`config.mk`:
```
export PLATFORM = asap7
export DESIGN_NAME = muldiv_unit
export DESIGN_NICKNAME = d
export VERILOG_FILES = /design/src/rtl/muldiv_pkg.sv /design/src/rtl/muldiv_unit.sv
export SDC_FILE = /design/constraint.sdc
export NUM_CORES = 1
export LEC_CHECK = 0
export BUFFER_PORTS_ARGS = -buffer_cell BUFx4_ASAP7_75t_R
export CORE_AREA = 3 3 26.1 26.3
export CORNER = TC
export CTS_CLUSTER_SIZE = 10
export DETAILED_ROUTE_END_ITERATION = 8
export DIE_AREA = 0 0 29.1 29.3
export PLACE_DENSITY = 0.69
export SETUP_SLACK_MARGIN = 5.0
export SLEW_MARGIN = 5
export SYNTH_ARGS = -nofsm -noshare
export SYNTH_HDL_FRONTEND = slang
export SYNTH_SLANG_ARGS = --single-unit
```
`constraint.sdc`:
```
# times in ps, capacitances in fF
create_clock -name clk -period 1620 [get_ports clk]
set_input_delay 405 -clock clk [delete_from_list [all_inputs] [get_ports clk]]
set_output_delay 405 -clock clk [all_outputs]
set_load 2 [all_outputs]
```
`src/rtl/muldiv_pkg.sv`:
```
// Shared definitions for the iterative RV32M multiply/divide unit:
// funct3 encodings, FSM state type and operand-signedness predicates.
package muldiv_pkg;

  localparam logic [2:0] MD_MUL    = 3'b000;
  localparam logic [2:0] MD_MULH   = 3'b001;
  localparam logic [2:0] MD_MULHSU = 3'b010;
  localparam logic [2:0] MD_MULHU  = 3'b011;
  localparam logic [2:0] MD_DIV    = 3'b100;
  localparam logic [2:0] MD_DIVU   = 3'b101;
  localparam logic [2:0] MD_REM    = 3'b110;
  localparam logic [2:0] MD_REMU   = 3'b111;

  typedef enum logic [1:0] {
    MD_IDLE = 2'd0,
    MD_CALC = 2'd1,
    MD_FIN  = 2'd2
  } md_state_e;

  function automatic logic is_div(input logic [2:0] funct3);
    return funct3[2];
  endfunction

  function automatic logic is_rem(input logic [2:0] funct3);
    return funct3[2] & funct3[1];
  endfunction

  function automatic logic is_signed_a(input logic [2:0] funct3);
    return (funct3 == MD_MUL) || (funct3 == MD_MULH) || (funct3 == MD_MULHSU) ||
           (funct3 == MD_DIV) || (funct3 == MD_REM);
  endfunction

  function automatic logic is_signed_b(input logic [2:0] funct3);
    return (funct3 == MD_MUL) || (funct3 == MD_MULH) ||
           (funct3 == MD_DIV) || (funct3 == MD_REM);
  endfunction

endpackage

```
`src/rtl/muldiv_unit.sv`:
```
// Radix-2 iterative multiply/divide unit for RV32M: shift-add multiply and
// restoring divide on magnitudes, sign fix-up in a final cycle.
module muldiv_unit
  import muldiv_pkg::*;
#(
  parameter int XLEN = 32
) (
  input  logic            clk,
  input  logic            reset,
  input  logic            start,
  input  logic [2:0]      funct3,
  input  logic [XLEN-1:0] a,
  input  logic [XLEN-1:0] b,
  output logic            busy,
  output logic            done,
  output logic [XLEN-1:0] result
);

  localparam int CW = $clog2(XLEN + 1);
  localparam logic [XLEN-1:0] MIN_INT = {1'b1, {(XLEN-1){1'b0}}};

  md_state_e         state;
  logic [2:0]        op;
  logic              neg_a;
  logic              neg_b;
  logic              special;
  logic [2*XLEN-1:0] acc;
  logic [XLEN:0]     rem;
  logic [XLEN-1:0]   opb;
  logic [CW-1:0]     count;

  logic              a_neg_in;
  logic              b_neg_in;
  logic [XLEN-1:0]   a_mag;
  logic [XLEN-1:0]   b_mag;
  logic              div_zero;
  logic              div_ovf;
  logic [XLEN-1:0]   special_val;
  logic [XLEN:0]     mul_sum;
  logic [XLEN:0]     div_shift;
  logic              div_ge;
  logic [2*XLEN-1:0] prod;
  logic [XLEN-1:0]   quo;
  logic [XLEN-1:0]   rmd;
  logic [XLEN-1:0]   fin_val;

  // NOTE: every variable gets a default at the top so no path can infer a latch.
  always_comb begin
    a_neg_in    = is_signed_a(funct3) && a[XLEN-1];
    b_neg_in    = is_signed_b(funct3) && b[XLEN-1];
    a_mag       = a_neg_in ? -a : a;
    b_mag       = b_neg_in ? -b : b;
    div_zero    = is_div(funct3) && (b == '0);
    div_ovf     = ((funct3 == MD_DIV) || (funct3 == MD_REM)) && (a == MIN_INT) && (b == '1);
    special_val = '0;
    if (div_zero)     special_val = is_rem(funct3) ? a : '1;
    else if (div_ovf) special_val = is_rem(funct3) ? '0 : MIN_INT;

    mul_sum   = {1'b0, acc[2*XLEN-1:XLEN]} + (acc[0] ? {1'b0, opb} : '0);
    div_shift = {rem[XLEN-1:0], acc[XLEN-1]};
    div_ge    = div_shift >= {1'b0, opb};

    // The remainder always fits in XLEN bits once a step has completed.
    prod = (neg_a != neg_b) ? -acc : acc;
    quo  = (neg_a != neg_b) ? -acc[XLEN-1:0] : acc[XLEN-1:0];
    rmd  = neg_a ? XLEN'(-rem) : XLEN'(rem);

    fin_val = rmd;
    if (special) fin_val = acc[XLEN-1:0];
    else begin
      case (op)
        MD_MUL:                      fin_val = prod[XLEN-1:0];
        MD_MULH, MD_MULHSU, MD_MULHU: fin_val = prod[2*XLEN-1:XLEN];
        MD_DIV, MD_DIVU:             fin_val = quo;
        default:                     fin_val = rmd;
      endcase
    end
  end

  // NOTE: state uses non-blocking assignments only; datapath registers are reset
  // too so a fresh unit never exposes X through the sign fix-up logic.
  always_ff @(posedge clk) begin
    if (reset) begin
      state   <= MD_IDLE;
      busy    <= 1'b0;
      done    <= 1'b0;
      result  <= '0;
      count   <= '0;
      op      <= MD_MUL;
      neg_a   <= 1'b0;
      neg_b   <= 1'b0;
      special <= 1'b0;
      acc     <= '0;
      rem     <= '0;
      opb     <= '0;
    end else begin
      done <= 1'b0;
      case (state)
        MD_IDLE: begin
          if (start) begin
            op      <= funct3;
            neg_a   <= a_neg_in;
            neg_b   <= b_neg_in;
            opb     <= b_mag;
            rem     <= '0;
            busy    <= 1'b1;
            special <= div_zero || div_ovf;
            if (div_zero || div_ovf) begin
              acc   <= {{XLEN{1'b0}}, special_val};
              count <= '0;
              state <= MD_FIN;
            end else begin
              acc   <= {{XLEN{1'b0}}, a_mag};
              count <= CW'(XLEN);
              state <= MD_CALC;
            end
          end
        end
        MD_CALC: begin
          if (is_div(op)) begin
            acc[XLEN-1:0] <= {acc[XLEN-2:0], div_ge};
            rem           <= div_ge ? (div_shift - {1'b0, opb}) : div_shift;
          end else begin
            acc <= {mul_sum, acc[XLEN-1:1]};
          end
          count <= count - CW'(1);
          if (count == CW'(1)) state <= MD_FIN;
        end
        MD_FIN: begin
          result <= fin_val;
          done   <= 1'b1;
          busy   <= 1'b0;
          state  <= MD_IDLE;
        end
        default: begin
          busy  <= 1'b0;
          state <= MD_IDLE;
        end
      endcase
    end
  end

endmodule

```
=== After elaboration in Yosys (flattened, before gate mapping) ===
Cells that the tools add are included.

* Muxes and demuxes: 31
* $lt $le $gt $ge: 1
* Equal/unequal tests: 19
* Reduce and logical (&&, ||, !) cells: 26
* Bitwise logic cells: 2
* $add $sub $neg: 8

{| class="wikitable"
|+ Operators by type and width
! operator !! count
|-
| 32-bit two-way mux || 16
|-
| 64-bit two-way mux || 2
|-
| 32-bit negator || 4
|-
| 64-bit case mux with 2 select lines || 1
|-
| 32-bit case mux with 3 select lines || 1
|-
| 32-bit equality test (second input constant) || 2
|-
| 64-bit negator || 1
|-
| 32-bit case mux with 2 select lines || 1
|-
| 32-bit by 32-bit adder with 33-bit output || 1
|-
| 33-bit by 32-bit >= comparator with 1-bit output || 1
|-
| 32-bit zero test || 1
|-
| 32-bit subtractor || 1
|-
| 3-bit equality test (second input constant) || 4
|-
| 6-bit two-way mux || 2
|-
| 6-bit case mux with 2 select lines || 1
|-
| 3-bit by 2-bit equality test with 1-bit output (second input constant) || 3
|-
| 1-bit logical OR || 8
|-
| 2-bit != test (second input constant) || 4
|-
| 2-bit AND reduction || 4
|-
| 3-bit by 1-bit equality test with 1-bit output (second input constant) || 2
|-
| 6-bit by 1-bit equality test with 1-bit output (second input constant) || 1
|-
| 3-bit zero test || 2
|-
| 2-bit two-way mux || 3
|-
| 3-bit AND reduction || 2
|-
| 14 further kinds || 19
|}

* Logic and storage cells: 100
* Bits in registers: 176
* Output and inout port bits: 34

=== Depth between registers and ports, before layout ===
Gate-level depths: netlist (run 1).

* Word-level depth: 10
* Depth in mapped cells: 19

=== Worst setup path after synthesis (run 1) ===
No wires, ideal clock.

* Path type: input to register
* From: in b[4]
* To: reg opb[27]
* Setup time: 20.8 ps
* Data arrival time: 763.8 ps
* Setup slack: 835.4 ps
* Required time: 1599.2 ps
* Stages: 10
* Buffers on the path: 0
* Cell sequence: OR5x1 -> OR5x1 -> OR4x2 -> OR3x1 -> OR2x2 -> OR3x1 -> OR3x1 -> AND2x2 -> XNOR2x1 -> AOI21x1

* Longest elaborated chain between the ends: 2

{| class="wikitable"
|+ Ends and longest elaborated chain
! element !! line !! RTL
|-
| start, declared || muldiv_unit.sv:13 || <nowiki>input logic [XLEN-1:0] b,</nowiki>
|-
| 32-bit negator || muldiv_unit.sv:52 || <nowiki>b_mag = b_neg_in ? -b : b;</nowiki>
|-
| 32-bit two-way mux || muldiv_unit.sv:52 ||
|-
| end signal, assigned || muldiv_unit.sv:104 || <nowiki>opb <= b_mag;</nowiki>
|-
| end, declared || muldiv_unit.sv:29 || <nowiki>logic [XLEN-1:0] opb;</nowiki>
|}

No other way between the ends.
A chain may end at the register's enable or synchronous reset.

=== Final worst setup path (run 1) ===
* From: in a[0]
* To: reg acc[11]

* Longest elaborated chain between the ends: 8
* Elaborated cells between the ends (all ways): 11
* Classes of those cells: add/sub (1); eq/ne (1); mux (6); reduce/logical (3)

{| class="wikitable"
|+ Ends and longest elaborated chain
! element !! line !! RTL
|-
| start, declared || muldiv_unit.sv:12 || <nowiki>input logic [XLEN-1:0] a,</nowiki>
|-
| parallel branches: the longest is 5 deep, another holds 32-bit negator || -- ||
|-
| 32-bit two-way mux (*) || muldiv_unit.sv:108 || <nowiki>if (div_zero || div_ovf) begin</nowiki>
|-
| 64-bit two-way mux (*) || muldiv_unit.sv:100 || <nowiki>if (start) begin</nowiki>
|-
| 64-bit case mux with 2 select lines (*) || muldiv_unit.sv:98 || <nowiki>case (state)</nowiki>
|-
| end signal, assigned || muldiv_unit.sv:109 || <nowiki>acc <= {{XLEN{1'b0}}, special_val};</nowiki>
|-
| end signal, assigned || muldiv_unit.sv:113 || <nowiki>acc <= {{XLEN{1'b0}}, a_mag};</nowiki>
|-
| end signal, assigned by index || muldiv_unit.sv:121 || <nowiki>acc[XLEN-1:0] <= {acc[XLEN-2:0], div_ge};</nowiki>
|-
| end, declared || muldiv_unit.sv:27 || <nowiki>logic [2*XLEN-1:0] acc;</nowiki>
|}

Mark *: on every way between the ends. The select of a mux whose other input is x is not followed.

==> results of run 1 <==
==> cell usage in the layout, fill, tap and decap left out, drive strengths merged, types with 93 or more instances in the layout <==
cell	netlist	final
INV	165	172
AND3	93	93
BUF	192	135
AO21	210	210
OR3	98	98
AND2	174	174
XNOR2	201	201
DFFHQN	176	176
OA211	108	108
NAND2	105	105
OA21	94	94
==> how the worst max path moves through the flow <==
stage | from | endpoint | slack, ps
6_report | a[0] | acc[11] | 804
5_1_grt | a[0] | acc[11] | 795
4_1_cts | a[0] | acc[2] | 816
3_5_place_dp | a[0] | acc[2] | 732
3_3_place_gp | a[0] | acc[11] | 738
2_1_floorplan | b[4] | opb[27] | 835
==> layout make-up <==
type                    instances  area [um2]
well taps                     170        4.96
repair buffers                115        11.6
clock inverters                12        2.51
multi-input cells            1710         191
clock buffers                  20        6.07
fillers                      2743         255
flip-flops and latches        176        51.3
inverters                     165        7.29
==> flip-flops by register name, summed over array words and instances, names as in the netlist, 2 cells and up <==
name and cells:
count 6, state 2, opb 32, op 3, acc 64, result 32, rem 32
==> synth_stat cells (69+ instances only) <==
master / n / area, um2
XNOR2x2: 179 / 28.7
OA211x2: 108 / 12.6
AND4x1: 69 / 7.04
AND2x2: 174 / 15.2
AND3x1: 93 / 8.14
NAND2x1: 105 / 9.19
AO21x1: 210 / 18.4
BUFx2: 181 / 13.2
INVx1: 164 / 7.17
NOR2x1: 85 / 7.44
DFFHQNx1: 176 / 51.3
OA21x2: 94 / 9.59
OR3x1: 98 / 8.57
==> through the flow <==
stage / hold slack [ps] / instance area [um2] / utilization (%) / std cells
6_report: 52.5 / 275 / 51.9 / 2368
5_1_grt: 56.3 / 275 / 51.9 / 2368
4_1_cts: 52.4 / 275 / 51.9 / 2368
3_5_place_dp: 52.6 / 266 / 50.3 / 2336
3_3_place_gp: 52.2 / 266 / 50.2 / 2335
2_1_floorplan: 50.7 / 264 / - / 2243
==> report_power, final <==
part	leakage (uW)	internal (uW)	total (uW)	switching [uW]
registers	0.0392	143	165	22.0
logic	0.217	107	204	96.2
clock network	0.0116	85.8	152	66.6
==> worst reg2reg max path, stage delays in order (launching register included) <==
cell and delay (ps):
DFFHQNx2 106, BUFx3 92, AND5x1 94, AND5x1 61, AND4x1 42, AND4x1 44, AO21x1 33, AND2x2 26
XNOR2x2 36, AO21x1 21, OA211x2 37, AO21x1 23
==> layer usage <==
metal	vias to the layer above	part of all wire, %	GRT usage [%]
M1	7825	-	-
M2	11700	37	23.2
M3	1589	46	19.3
M4	155	14	3.52
M5	2	2.9	2.43
M6	2	0	0
M7	-	0.054	0
==> cells by family after synthesis <==
| kind of cell | after synthesis | synth area share, % |
|---|---|---|
| AND/OR/NAND/NOR | 744 | 26.0 |
| AO/OA/AOI/OAI | 672 | 28.7 |
| buffers and inverters | 357 | 8.14 |
| XOR/XNOR | 263 | 16.1 |
| flip-flops | 176 | 19.5 |
| adder cells (fa/ha/maj) | 31 | 1.60 |
==> reports/results.ini, run 1 <==
[outcome]
outcome=completed

[timing]
fmax_ghz=1.23
tns_ps=0
report.final.slew_viol_count=0
setup_viol=0
relSlewSlack_pct=25.6
rsz0062_at_grt=no
fin_crit_sh_pct=50.4
period_needed_ps=816
worst_slew_pin_slew_ps=238
layout_setup_ws_ps=804
finalHoldViolCount=0
finClkSkew_ps=8.74

[critical_path]
crit_chain=BUFx4 -> OR4x1 -> OR4x1 -> NOR2x1 -> AND4x1 -> OR3x1 -> NOR2x2 -> AND3x1 -> OR3x1 -> OA211x2
worst_setup_path_start_kind=primary input
cp_top_family=simple AND/OR/NAND/NOR gates
cp.depth=10
crit_path_top_delay_cell=OR3x1
cp_slowest_stage_delay_ps=87
reg2reg_slack_ps=998
cp.arrival_ps=887
cp_num_buf_inv=1
worstSetupPathType=in2reg
critPathRequiredTime_ps=1691
crit_path_end_kind=flop
path_max_fanout=20
reg2regPathDepth=11
r2r_start=acc[0]
rr_endpoint=result[25]

[min_path]
hold_path_class=reg2reg
min_from=rem[31]
hold_path_end=rem[31]
hold_depth=1

[power_and_ir_drop]
total_power_uw=521
power_density_mw_per_mm2=1900
ir_drop_mv=1.02
p_leak_uw=0.268

[clocking]
cts_setup_buffers=0
numCtsBuffers=17
clk_latency_ps=86
post_cts_resize_count=0
clkTransAtPathRegs_ps=15
cts-root-buf=BUFx8
clk_path_buf_depth=2
hold_buffers=0
htree_levels=4
clock-sinks=176
cts_tree=done

[finish]
nets=2257
num_antenna_cells=0
area_delta_synth_final_pct=4.17
layout-drive-gt1-share_pct=39.8

[synthesis]
netlist_area_um2=264
ys_types=46
ys.flop_type=DFFHQNx1
ys_warn_count=1
ys_async_sr_fraction_pct=0
ys_seq_area_share_pct=19.5
avgSynthCellArea_um2=0.118
ys_ff_latch=176
syn_inst=2243
synth_nets=2315

[routing]
drt-initial-drc-count=730
drt-total-wl_mm=7.36
m4WireLength_mm=1.01
wl_per_cell_um=3.11
wl_m3_mm=3.41
ant_nets=0
wl_m2_mm=2.72
drc=0
vias_per_cell=8.98
vias=21300
dr.pass1.iters=6

[floorplanning]
coreArea_um2=529
initial_core_util_pct=49.8
pin_count=104
std_cell_rows=85
dieArea_um2=853
die_h_um=29.3
fp.dieW_um=29.1

[grt]
grt-ovfl-total=0
grt_usage_pct=9.99
grt_max_degree=81
grt_pass1_vias=18300
grt_pass1_wl_mm=10.8

[place]
portBuffers=103
place_congestion=0.616
place_worst_setup_slack_ps=732
dp_hpwl_mm=5.70

[run]
drv_cap=0

Power figures use the tool's default switching activity.
==> run 2, diff against run 1 <==
- clock period: 1620 -> 755 ps (I/O delays scaled with it)
==> run 2 against run 1 <==
Net effect: worst setup slack worse by 650 ps; sequential power is 110% higher; clock-buffer cell count is 3 higher; critical endpoint is now rem[10]; final area is 0.13% lower; utilization is 0.069 points lower; critical path type is now reg2reg; wire length is 0.68% higher; register-to-register slack worse by 840 ps.
==> reports/results.ini, run 2 (synthesized netlist as in run 1, its figures left out) <==
[outcome]
outcome=completed

[grt]
grt_usage_pct=9.92  ; -0.066 points
grt_pass1_wl_mm=10.7  ; -0.70%
grt-ovfl-total=0  ; unchanged
grt_pass1_vias=18100  ; -1.5%
grt_max_degree=67  ; -17%

[timing]
relSlewSlack_pct=16.1  ; -9.5 points
tns_ps=0  ; unchanged
fin_crit_sh_pct=79.2
report.final.slew_viol_count=0  ; unchanged
period_needed_ps=598
setup_viol=0  ; unchanged
whs_ps=52.7  ; +0.182 ps
finalHoldViolCount=0  ; unchanged
rsz0062_at_grt=no
finClkSkew_ps=11.0  ; +2.27 ps
worst_slew_pin_slew_ps=268  ; +30.4 ps
fmax_ghz=1.67

[run]
drv_cap=0  ; unchanged

[power_and_ir_drop]
ir_drop_mv=2.10  ; +110%
pwr-share-comb_pct=39.3  ; +0.2 points
switching_power_uw=388  ; +110%
seqPwrFrac_pct=31.5  ; about the same
clkPwrFrac_pct=29.2  ; about the same
p_leak_uw=0.268  ; about the same
p_sw_share_pct=34.7  ; -0.75 points
internal_power_uw=728  ; +120%
power_density_mw_per_mm2=4070  ; +110%

[finish]
final_cell_mix=AO21x1, XNOR2x2, DFFHQNx1, AND2x2, INVx1
layout_commonest_cell=AO21x1
largest_register_ff_count=64  ; unchanged
utilization_pct=51.8  ; -0.069 points
layout-drive-gt1-share_pct=39.9  ; +0.082 points
layout.cells.non_filler=2371  ; +0.13%
largest-register=acc
num_antenna_cells=0  ; unchanged
nets=2260  ; +0.13%
area_delta_synth_final_pct=4.03

[place]
place_congestion=0.622  ; +0.89%
portBuffers=103  ; unchanged
dp_hpwl_mm=5.72  ; +0.29%
dp.cells=2339  ; +0.13%

[clocking]
htree_levels=4  ; unchanged
hold_buffers=0  ; unchanged
numCtsBuffers=17  ; unchanged
clk_path_buf_depth=2  ; unchanged
cts_tree=done
cts-root-buf=BUFx8
post_cts_resize_count=0  ; unchanged
cts_setup_buffers=0  ; unchanged
clk_latency_ps=86  ; about the same
clkTransAtPathRegs_ps=14  ; about the same
clock-sinks=176  ; unchanged

[critical_path]
crit_path_end_kind=flop
path_max_fanout=33  ; +65%
critPathRequiredTime_ps=829  ; -862 ps
cp.arrival_ps=672  ; -215 ps
worst_setup_path_start_kind=flop
worstSetupPathType=reg2reg

[floorplanning]
fp.dieW_um=29.1  ; unchanged
std_cell_rows=85  ; unchanged
die_h_um=29.3  ; unchanged
coreArea_um2=529  ; unchanged
pin_count=104  ; unchanged
dieArea_um2=853  ; unchanged
initial_core_util_pct=49.8  ; unchanged

[min_path]
hold_path_class=reg2reg

[routing]
wl_m3_mm=3.41  ; about the same
wl_m2_mm=2.72  ; +0.22%
ant_nets=0  ; unchanged
m4WireLength_mm=1.04  ; +2.4%
dr.pass1.iters=5  ; -1
drt-initial-drc-count=621  ; -15%
vias_per_cell=9.09  ; +1.3%
drc=0  ; unchanged
drt-total-wl_mm=7.41  ; +0.68%
vias=21600  ; +1.4%
wl_per_cell_um=3.12  ; +0.55%

## run 2: cell types whose count changed in the layout (fill, tap and decap cells not counted), sizes merged
cell     change
CKINVDC      -3
BUF          +6
## run 2: area by class of cell
cell class	instances	area (um2)
fill	2728	255
multi-input combinational	1710	191
sequential	176	51.3
timing repair buffer	118	11.8
inverter	165	7.29
clock buffer	23	6.59
tap	170	4.96
clock inverter	9	1.41
## run 2: stage by stage
step | power (uW) | worst slack (ps) | instance area [um2]
finish | 1120 | 157 | 274
global route | 1140 | 149 | 274
CTS | 1110 | 163 | 274
detailed placement | 790 | 96.5 | 266
global placement | 788 | 99.1 | 266
floorplan | 733 | 77.7 | 264
## run 2: worst paths after layout
kind                              start      end  slack [ps]  cells after the start
worst max register to register  acc[31]  rem[10]         157                     10
worst min-delay path            rem[31]  rem[31]          53                      1
worst min register to register  rem[31]  rem[31]          53                      1
worst max-delay path            acc[31]  rem[10]         157                     10
## run 2: layer usage
metal | global-route usage [%] | vias up | share of wire (%)
M7 | 0 | - | 0
M6 | 0 | 0 | 0
M3 | 19.0 | 1691 | 46
M4 | 3.34 | 137 | 14
M5 | 2.56 | 4 | 3.2
M2 | 23.2 | 11900 | 37
M1 | - | 7828 | -
## run 2: power groups by stage
stage          Clock, uW  Combinational [uW]  Sequential, uW
6_report             326                 439             351
2_1_floorplan          0                 406             327
5_1_grt              336                 454             352
3_3_place_gp           0                 430             358
4_1_cts              327                 434             350
3_5_place_dp           0                 433             358
## run 2: critical path, cell delays in order (launching register included)
cell and delay [ps]:
DFFHQNx1 87, INVx1 56, OA222x2 52, OA31x2 33, OR2x2 28, AND3x1 31
OA21x2 33, AO21x1 110, AND3x1 57, XNOR2x2 36, AO32x1 31
